<file path="src/rtl/pwm_decoder.sv">
// PWM duty/period recovery: synchronizes pwm_in, measures high and total cycles per period,
// and reports on each rising edge or on MAX_PERIOD timeout. Optional glitch filter: PWM_DECODE_FILTER_EN.
module pwm_decoder #(
  parameter int unsigned MAX_PERIOD = 1000,
  parameter int unsigned FILTER_LEN = 3
) (
  input  logic        clk,
  input  logic        rst,
  input  logic        en,
  input  logic        pwm_in,
  output logic [31:0] width,
  output logic [31:0] period,
  output logic        valid,
  output logic        timeout
);

  if (MAX_PERIOD < 2 || FILTER_LEN < 2) begin : g_bad_cfg
    $error("pwm_decoder: MAX_PERIOD and FILTER_LEN must both be at least 2");
  end

  localparam logic [31:0] MAXP = 32'(MAX_PERIOD);

  typedef enum logic [1:0] {IDLE, ARM, MEAS} state_t;

  state_t      state, state_n;
  logic        sync1, sync2, s, s_d, rise;
  logic [31:0] tcnt, hcnt, lcnt, sum;
  logic [31:0] tcnt_n, hcnt_n, lcnt_n;
  logic [31:0] rep_width, rep_period;
  logic        rep_valid, rep_timeout;

  always_ff @(posedge clk or posedge rst) begin
    if (rst) begin
      sync1 <= 1'b0;
      sync2 <= 1'b0;
    end else begin
      sync1 <= pwm_in;
      sync2 <= sync1;
    end
  end

`ifdef PWM_DECODE_FILTER_EN
  localparam int unsigned FW = $clog2(FILTER_LEN);
  localparam logic [FW-1:0] FLAST = FW'(FILTER_LEN - 1);

  logic [FW-1:0] fcnt;
  logic          s_f;

  // Level flips on the FILTER_LEN-th consecutive sample that disagrees with it.
  always_ff @(posedge clk or posedge rst) begin
    if (rst) begin
      fcnt <= '0;
      s_f  <= 1'b0;
    end else if (sync2 == s_f) begin
      fcnt <= '0;
    end else if (fcnt == FLAST) begin
      s_f  <= sync2;
      fcnt <= '0;
    end else begin
      fcnt <= fcnt + FW'(1);
    end
  end

  assign s = s_f;
`else
  assign s = sync2;
`endif

  always_ff @(posedge clk or posedge rst) begin
    if (rst) s_d <= 1'b0;
    else     s_d <= s;
  end

  assign rise = s & ~s_d;
  assign sum  = hcnt + lcnt;

  always_ff @(posedge clk or posedge rst) begin
    if (rst) state <= IDLE;
    else     state <= state_n;
  end

  always_comb begin
    state_n = state;
    if (!en) begin
      state_n = IDLE;
    end else begin
      case (state)
        IDLE:    state_n = ARM;
        ARM:     if (rise) state_n = MEAS;
        MEAS:    state_n = MEAS;
        default: state_n = IDLE;
      endcase
    end
  end

  always_comb begin
    rep_valid   = 1'b0;
    rep_timeout = 1'b0;
    rep_width   = '0;
    rep_period  = '0;
    tcnt_n      = tcnt;
    hcnt_n      = hcnt;
    lcnt_n      = lcnt;
    if (!en || state == IDLE) begin
      tcnt_n = '0;
      hcnt_n = '0;
      lcnt_n = '0;
    end else if (state == ARM) begin
      tcnt_n = tcnt + 32'd1;
      if (rise) begin
        tcnt_n = '0;
        hcnt_n = 32'd1;
        lcnt_n = '0;
      end else if (tcnt == MAXP) begin
        rep_valid   = 1'b1;
        rep_timeout = 1'b1;
        rep_width   = s ? MAXP : '0;
        rep_period  = MAXP;
        tcnt_n      = 32'd1;
      end
    end else begin
      // The rise cycle and the timeout cycle both count as the first cycle of the next window.
      if (rise) begin
        rep_valid  = 1'b1;
        rep_width  = hcnt;
        rep_period = sum;
        hcnt_n     = 32'd1;
        lcnt_n     = '0;
      end else if (sum == MAXP) begin
        rep_valid   = 1'b1;
        rep_timeout = 1'b1;
        rep_width   = hcnt;
        rep_period  = MAXP;
        hcnt_n      = {31'b0, s};
        lcnt_n      = {31'b0, ~s};
      end else begin
        hcnt_n = hcnt + {31'b0, s};
        lcnt_n = lcnt + {31'b0, ~s};
      end
    end
  end

  always_ff @(posedge clk or posedge rst) begin
    if (rst) begin
      tcnt    <= '0;
      hcnt    <= '0;
      lcnt    <= '0;
      width   <= '0;
      period  <= '0;
      valid   <= 1'b0;
      timeout <= 1'b0;
    end else begin
      tcnt    <= tcnt_n;
      hcnt    <= hcnt_n;
      lcnt    <= lcnt_n;
      valid   <= rep_valid;
      timeout <= rep_valid & rep_timeout;
      if (rep_valid) begin
        width  <= rep_width;
        period <= rep_period;
      end
    end
  end

endmodule
</file>
<file path="config.mk">
export PLATFORM = asap7
export DESIGN_NAME = pwm_decoder
export DESIGN_NICKNAME = d
export VERILOG_FILES = /design/src/rtl/pwm_decoder.sv
export SDC_FILE = /design/constraint.sdc
export NUM_CORES = 1
export LEC_CHECK = 0
export BUFFER_PORTS_ARGS = -buffer_cell BUFx2_ASAP7_75t_R
export CORE_MARGIN = 1
export CORE_UTILIZATION = 49
export CORNER = TC
export DETAILED_ROUTE_END_ITERATION = 12
export HOLD_SLACK_MARGIN = 3.0
export PLACE_DENSITY = 0.68
export SLEW_MARGIN = 10
export SYNTH_ARGS = -nofsm -noshare
export SYNTH_HDL_FRONTEND = slang
export SYNTH_SLANG_ARGS = --single-unit
export TNS_END_PERCENT = 5
</file>
<file path="constraint.sdc">
# times in ps, capacitances in fF
create_clock -name clk -period 1023 [get_ports clk]
set_input_delay 51.15 -clock clk [delete_from_list [all_inputs] [get_ports clk]]
set_output_delay 51.15 -clock clk [all_outputs]
set_load 2 [all_outputs]
</file>
======== Yosys cells after proc, flatten, opt, wreduce, memory -nomap -nowiden ========
Cells that the tools add are included.
word-level totals
  input bits .............................. 4
  bits in registers ....................... 167
  output and inout port bits .............. 66
cells by class
  reduce and logical (&&, ||, !) cells .... 4
  muxes and demuxes ....................... 39
  bitwise logic cells ..................... 4
  add/subtract/negate cells ............... 4
  eq/ne operators ......................... 6
operators by type and width
  kind                     count
  $mux W32                 21
  $add A32 B1 Y32          2
  $eq A32 B10 Y1 const B   2
  $mux W10                 6
  $add A32 B1 Y32 const B  1
  $add A32 B32 Y32         1
  $mux W1                  9
  $ne A3 B3 Y1 const B     2
  $pmux W2 S3              1
  $mux W2                  2
  $and A1 B1 Y1            2
  $eq A2 B1 Y1 const B     1
  $eq A2 B2 Y1 const B     1
  $logic_not A2 Y1         1
  $not A1 Y1               2
  $reduce_bool A2 Y1       1
  $logic_not A1 Y1         1
  $logic_or A1 B1 Y1       1

======== Longest topological paths before layout ========
Gate-level depths: netlist (run 1).
  depth after elaboration ................. 7
  gate-level depth with buffers ........... 17

======== Worst setup path before layout (run 1) ========
OpenSTA, ideal clock, no wires.
  kind .................................... register -> register
  start ................................... register state[1]
  end ..................................... register tcnt[31]
  required time ........................... 1004.2 ps
  data arrival time ....................... 581.3 ps
  period minus slack after synthesis ...... 600.1 ps
  cell stages (with the launch flop) ...... 13
  setup slack ............................. 422.9 ps
  cells stage by stage .................... DFFASRHQNx1 > INVx2 > AO21x1 > OR5x1 > OR4x1 > OR4x1 > OR4x1 > OR3x1 > OR3x1 > OR4x1 > OR4x1 > XOR2x2 > AND2x2
on the way
  cells in the longest elaborated chain, start to end .. 3
  elaborated cells between the ends (all ways) .. 5
  those cells by class .................... eq/ne: 1; mux: 1; reduce/logical: 3
RTL lines
  item                                            line  source
  start: declaration                              25    state_t state, state_n;
  start signal: assignment                        79    else state <= state_n;
  $logic_not A2 Y1                                104   if (!en || state == IDLE) begin
  $logic_or A1 B1 Y1                              104
  $mux W32 or $reduce_bool A2 Y1 (tied branches)  -
  end signal: assignment                          153   tcnt <= tcnt_n;
  end: declaration                                27    logic [31:0] tcnt, hcnt, lcnt, sum;
Parallel ways exist; a longest one is shown, timed or not.
A chain may end at the register's enable or synchronous reset.

======== Worst setup path after layout (run 1) ========
  start ................................... register hcnt[0]
  end ..................................... register hcnt[28]
on the way
  cells in the longest elaborated chain, start to end .. 6
  elaborated cells between the ends (all ways) .. 7
  those cells by class .................... add/sub: 2; eq/ne: 1; mux: 4
RTL lines
  item                      line  source
  start: declaration        27
  start signal: assignment  154   hcnt <= hcnt_n;
  $add A32 B32 Y32          75    assign sum = hcnt + lcnt;
  $eq A32 B10 Y1            129   end else if (sum == MAXP) begin
  $mux W32 *                129
  $mux W32 *                123   if (rise) begin
  $mux W32 *                108   end else if (state == ARM) begin
  $mux W32 *                104
Mark *: on every way between the ends. The rest lies on a longest branch, timed or not.

==> results.toml, run 1 <==
[synthesis]
synth_area_leaders = "DFFASRHQNx1 41%, XOR2x2 5.4%, NAND2x1 5.4%"
syn_avg_cell_area_um2 = 0.143
ys_types = 37
synth-seq-cells = 167
netlist_area_um2 = 155
yosysWarnings = 1
synth_top_area_share_pct = 40.9
synth_cells = 1081
ys_async_sr_fraction_pct = 100
synth_top_area_cell = "DFFASRHQNx1"
ys_seq_area_share_pct = 40.9
synth_flop_cell = "DFFASRHQNx1"

[power]
combPwrFrac_pct = 16.8
internal-power_uw = 249
clockPowerShare_pct = 43.5
p_per_area_mw_per_mm2 = 2270
p_seq_share_pct = 39.7
ir_drop_v = 0.00115
p_switching_uw = 144
sw_frac_of_total_pct = 36.6
power_leakage_nw = 132

[drt]
wl_per_cell_um = 2.13
drtIter0Drc = 285
wl_m3_um = 1420
first_pass_iters = 4
vias = 10600
wl_m2_um = 1250
via_per_inst = 7.50
ant_nets = 0
remaining_drc_errors = 0
wl_m4_um = 273
wl_um = 3000

[setup_path]
worstPathRequired_ps = 1090
cp_slowest_cell = "NAND2x1"
critPathLaunchType = "flop"
crit_arrival_ps = 856
cp_slowest_stage_delay_ps = 112
critPathKind = "reg -> reg"
reg2reg_slack_ps = 234
end_kind = "flop"
cp_cell_sequence = "OR2x2 -> FAx1 -> INVx1 -> MAJx2 -> MAJx2 -> OAI21x1 -> AO221x1 -> AND4x1 -> OR3x1 -> NOR3x1 -> AND5x1 -> OR3x1 -> NAND2x1 -> BUFx3 -> AND3x1"
crit_fanout = 30

[placement]
port_buffers = 69
hpwl_um = 2240
place_congestion = 0.602
dp_cells = 1374

[sta]
relSlewSlack_pct = -2.26
report.final.hold_viol_count = 0
tightest_slew_ps = 327
slew_violations = 18
rsz0062_at_grt = "false"
worst_clock_skew_ps = 7.08
max_freq_mhz = 1270
tns_ps = 0
min_period_ps = 789
fin_crit_sh_pct = 77.1
finalSetupViolations = 0

[die]
io-pin-count = 70
core_region_area_um2 = 311
die-area_um2 = 391
num_rows = 65
chipHeight_um = 19.8
start_util_pct = 49.8
die_x_um = 19.8

[global_routing]
grt-ovfl-total = 0
grt_pass1_vias = 9469
grt_max_degree = 99
grt_pass1_wl_um = 4810
grtUsageTotal_pct = 9.46

[clocking]
cts_resized = 0
h-tree-depth = 4
clk_pin_slew_ps = 18
root_buffer = "BUFx4"
clkSinkCount = 167
clkLatencyLatePin_ps = 89
cts_setup_buffers = 0
cts_buffer_depth = 2
cts_tree = "built"
cts_buffers = 17
hold_buffers = 5

[layout]
final_cells = 1412
area_growth_pct = 12.0
num-fill-cells = 1679
nNetsFinal = 1274
drive_above_1_share_pct = 29.3
diodes = 0
post-route-util_pct = 55.8

[flow_run]
max-cap-violations = 0

[run_status]
violations = "slew limit"
status = "finished, violations left"

[hold_path]
hold_class = "in -> reg"
cells by family after synthesis:
kind of cell,after synthesis,share of synthesized area [%]
AND/OR/NAND/NOR,420,24.8
adder cells (fa/ha/maj),24,2.08
AO/OA/AOI/OAI,215,17.2
XOR/XNOR,85,8.80
flip-flops,167,40.9
buffers and inverters,169,6.26
other,1,0.0283
cell type report:
type / count / area (µm²) / area share (%)
flip-flops and latches: 167 / 63.3 / 36.5
clock inverters: 15 / 3.85 / 2.22
well taps: 130 / 3.79 / 2.19
inverters: 93 / 4.13 / 2.38
repair buffers: 79 / 5.88 / 3.39
clock buffers: 17 / 3.37 / 1.94
tie cells: 167 / 7.30 / 4.21
multi-input cells: 744 / 81.8 / 47.2
cells in the mapped netlist (6+ instances only):
cell,n
DFFASRHQNx1,167
NAND2x1,95
INVx1,92
AND3x1,83
BUFx2,71
OR2x2,60
OAI22x1,53
OR3x1,53
XOR2x2,52
AND2x2,40
OAI21x1,40
XNOR2x2,33
OR4x1,30
OA21x2,29
AO21x1,27
MAJx2,23
NOR2x1,21
AOI21x1,16
OA211x2,15
AND4x1,13
AND5x1,11
AO32x1,10
OR5x1,8
AO221x1,6
AOI211x1,6
OA22x2,6
flip-flops by register name, summed over array words and instances, names as in the netlist:
signal   flops
width       32
valid        1
state        2
period      32
s_d          1
timeout      1
s            1
sync1        1
tcnt        32
lcnt        32
hcnt        32
power groups by stage:
| stage | clock, mW | combinational (mW) | sequential [mW] |
|---|---|---|---|
| floorplan | 0 | 0.0465 | 0.158 |
| global placement | 0 | 0.0660 | 0.160 |
| detailed placement | 0 | 0.0664 | 0.160 |
| CTS | 0.173 | 0.0670 | 0.156 |
| global route | 0.179 | 0.0709 | 0.157 |
| finish | 0.171 | 0.0661 | 0.156 |
stage by stage:
step                total power, mW  hold WS, ps  area (µm²)  worst slack (ps)
floorplan                     0.204         40.8         162               423
global placement              0.226         46.8         166               256
detailed placement            0.226         47.3         166               243
CTS                           0.396         3.76         173               237
global route                  0.407         9.02         173               203
finish                        0.393         14.0         173               234
worst paths after layout:
| check | start | endpoint | cells past startpoint |
|---|---|---|---|
| max | hcnt[0]$_DFFE_PP0P_ | hcnt[28]$_DFFE_PP0P_ | 15 |
| min | pwm_in | sync1$_DFF_PP0_ | 4 |
| max reg2reg | hcnt[0]$_DFFE_PP0P_ | hcnt[28]$_DFFE_PP0P_ | 15 |
| min reg2reg | sync1$_DFF_PP0_ | s$_DFF_PP0_ | 1 |
| max in group asynchronous | rst | timeout$_DFF_PP0_ | 5 |
| min in group asynchronous | rst | width[17]$_DFFE_PP0P_ | 4 |
critical path: cells and delay by family, from the launching register on:
family,cells,cell delay (ps)
AO/OA/AOI/OAI,2,68
adder cells (fa/ha/maj),3,96
buffers and inverters,2,81
AND/OR/NAND/NOR,8,410
flip-flops,1,90
metal layers:
layer / global-route usage, % / vias up / part of all wire, %
M1: - / 3937 / -
M2: 23.5 / 6055 / 42
M3: 18.4 / 548 / 47
M4: 2.51 / 55 / 9.1
M5: 2.04 / 0 / 2.2
M6: 0 / 0 / 0
M7: 0 / - / 0
cells in the final DEF (no fill, tap or decap), drive strengths merged, types with 2 or more instances in the layout:
cell,n
XOR2,52
OAI22,53
NOR2,21
NAND2,95
MAJ,23
OA22,6
OR3,53
AO221,6
AND3,83
AOI211,6
OR2,60
TIEHI,167
DFFASRHQN,167
AO32,10
AND5,11
CKINVDC,10
OA211,15
XNOR2,33
OAI21,40
AO21,27
OA21,29
AND4,13
AO22,2
AOI21,16
BUF,96
OA221,2
OR4,30
NOR3,5
AND2,40
OR5,8
INV,98
Note: power is estimated with default switching activity, not from simulation.
==> run 2, diff against run 1 <==
- PLACE_DENSITY: 0.68 -> 0.71
- clock period: 1023 -> 710 ps (I/O delays scaled with it)
==> run 2 against run 1 <==
  * The run now ends clean
  * Sequential power is 44% higher
  * Clock-buffer cell count stayed put
  * Design area is 0.33% higher
  * Setup slack worse by 170 ps
  * Die area stayed put
  * First-iteration DRC count is 6.7% higher
  * Register-to-register slack worse by 170 ps
  * Total power is 44% higher
  * Highest routed layer unchanged
==> results.toml, run 2 (synthesized netlist as in run 1, its figures left out) <==
[run_status]
status = "finished clean"

[clocking]
cts_setup_buffers = 0
clk_pin_slew_ps = 19
clkSinkCount = 167
cts_resized = 0
hold_buffers = 9
cts_buffer_depth = 2
h-tree-depth = 4
cts_tree = "built"
root_buffer = "BUFx4"
cts_buffers = 17
clkLatencyLatePin_ps = 89

[die]
core_region_area_um2 = 311
die_x_um = 19.8
die-area_um2 = 391
start_util_pct = 49.8
io-pin-count = 70
num_rows = 65
chipHeight_um = 19.8

[drt]
first_pass_iters = 4
ant_nets = 0
drtIter0Drc = 304
via_per_inst = 7.41
vias = 10500
wl_per_cell_um = 2.11
wl_um = 3000
wl_m4_um = 239
wl_m3_um = 1480
wl_m2_um = 1230
remaining_drc_errors = 0

[global_routing]
grt-ovfl-total = 0
grt_pass1_vias = 9488
grt_pass1_wl_um = 4810
grtUsageTotal_pct = 9.45
grt_max_degree = 105

[sta]
relSlewSlack_pct = 16.6
whs_ps = 13.6
finalSetupViolations = 0
min_period_ps = 648
worst_clock_skew_ps = 7.34
max_freq_mhz = 1540
rsz0062_at_grt = "false"
slew_violations = 0
report.final.hold_viol_count = 0
tightest_slew_ps = 267
fin_crit_sh_pct = 91.3
tns_ps = 0

[setup_path]
crit_arrival_ps = 726
critPathLaunch = "lcnt[1]$_DFFE_PP0P_"
crit_fanout = 19
critPathKind = "reg -> reg"
r2r-start = "lcnt[1]$_DFFE_PP0P_"
worstPathRequired_ps = 788
critPathLaunchType = "flop"
end_kind = "flop"

[layout]
drive_above_1_share_pct = 29.9
diodes = 0
area_growth_pct = 12.4
final_cell_mix = "167 x DFFASRHQNx1, 167 x TIEHIx1, 95 x NAND2x1, 91 x INVx1, 83 x AND3x1"
nNetsFinal = 1285
num-fill-cells = 1604
final_area_um2 = 174

[placement]
hpwl_um = 2230
place_congestion = 0.580
placed_area_um2 = 166
port_buffers = 69

[power]
total_power_uw = 567
ir_drop_v = 0.00194
power_leakage_nw = 134
p_per_area_mw_per_mm2 = 3260

[hold_path]
hold_class = "in -> reg"
min_from = "en"

[flow_run]
max-cap-violations = 0
run 2: cell count changes in the layout (fill, tap and decap cells not counted):
cell and change:
BUFx3 +5, BUFx2 +4, CKINVDCx6p67 -3, BUFx6f +2, INVx8 +2, CKINVDCx5p33 +1
INVx3 +1, INVx4 -1
run 2: critical path: stages (launching register included):
cell and delay, ps:
DFFASRHQNx1 87, OA211x2 57, OR5x1 56, AOI211x1 31, OR2x2 29, XNOR2x2 38, OR4x1 39, INVx1 9
AND5x1 40, AND5x1 60, OA21x2 53, INVx1 74, AO32x1 58
run 2: final timing paths:
path	to	slack (ps)	cells after the start
max	period[30]$_DFFE_PP0P_	62	12
max reg2reg	period[30]$_DFFE_PP0P_	62	12
min	timeout$_DFF_PP0_	14	3
max in group asynchronous	width[7]$_DFFE_PP0P_	529	6
min reg2reg	s$_DFF_PP0_	42	1
min in group asynchronous	width[25]$_DFFE_PP0P_	16	5
run 2: report_power, final:
part	internal (mW)	switching, mW	total [mW]
logic	0.0395	0.0577	0.0973
registers	0.206	0.0192	0.225
clock network	0.114	0.130	0.245
total	0.360	0.207	0.567
run 2: area by class of cell:
cell class,instances,area (µm²),share of cell area [%]
inverters,93,4.13,2.37
clock buffers,17,3.37,1.94
repair buffers,90,6.90,3.96
multi-input cells,744,81.8,47.0
well taps,130,3.79,2.18
flip-flops and latches,167,63.3,36.4
tie cells,167,7.30,4.20
clock inverters,15,3.40,1.95
run 2: per-layer routing:
layer  global-route usage [%]  up-vias  part of all wire [%]
M5                       2.13        0                   1.8
M7                          0        -                     0
M3                       18.5      501                    49
M2                       23.9     6033                    41
M1                          -     3959                     -
M4                       1.80       47                   8.0
M6                          0        0                     0
run 2: through the flow:
step	worst slack, ps	std cells	utilization, %
final	61.9	1423	56.0
after CTS	62.8	1422	55.9
after global routing	42.6	1423	56.0
after global placement	72.9	1381	53.6
after detailed placement	65.6	1381	53.6
after floorplan	110	1247	-
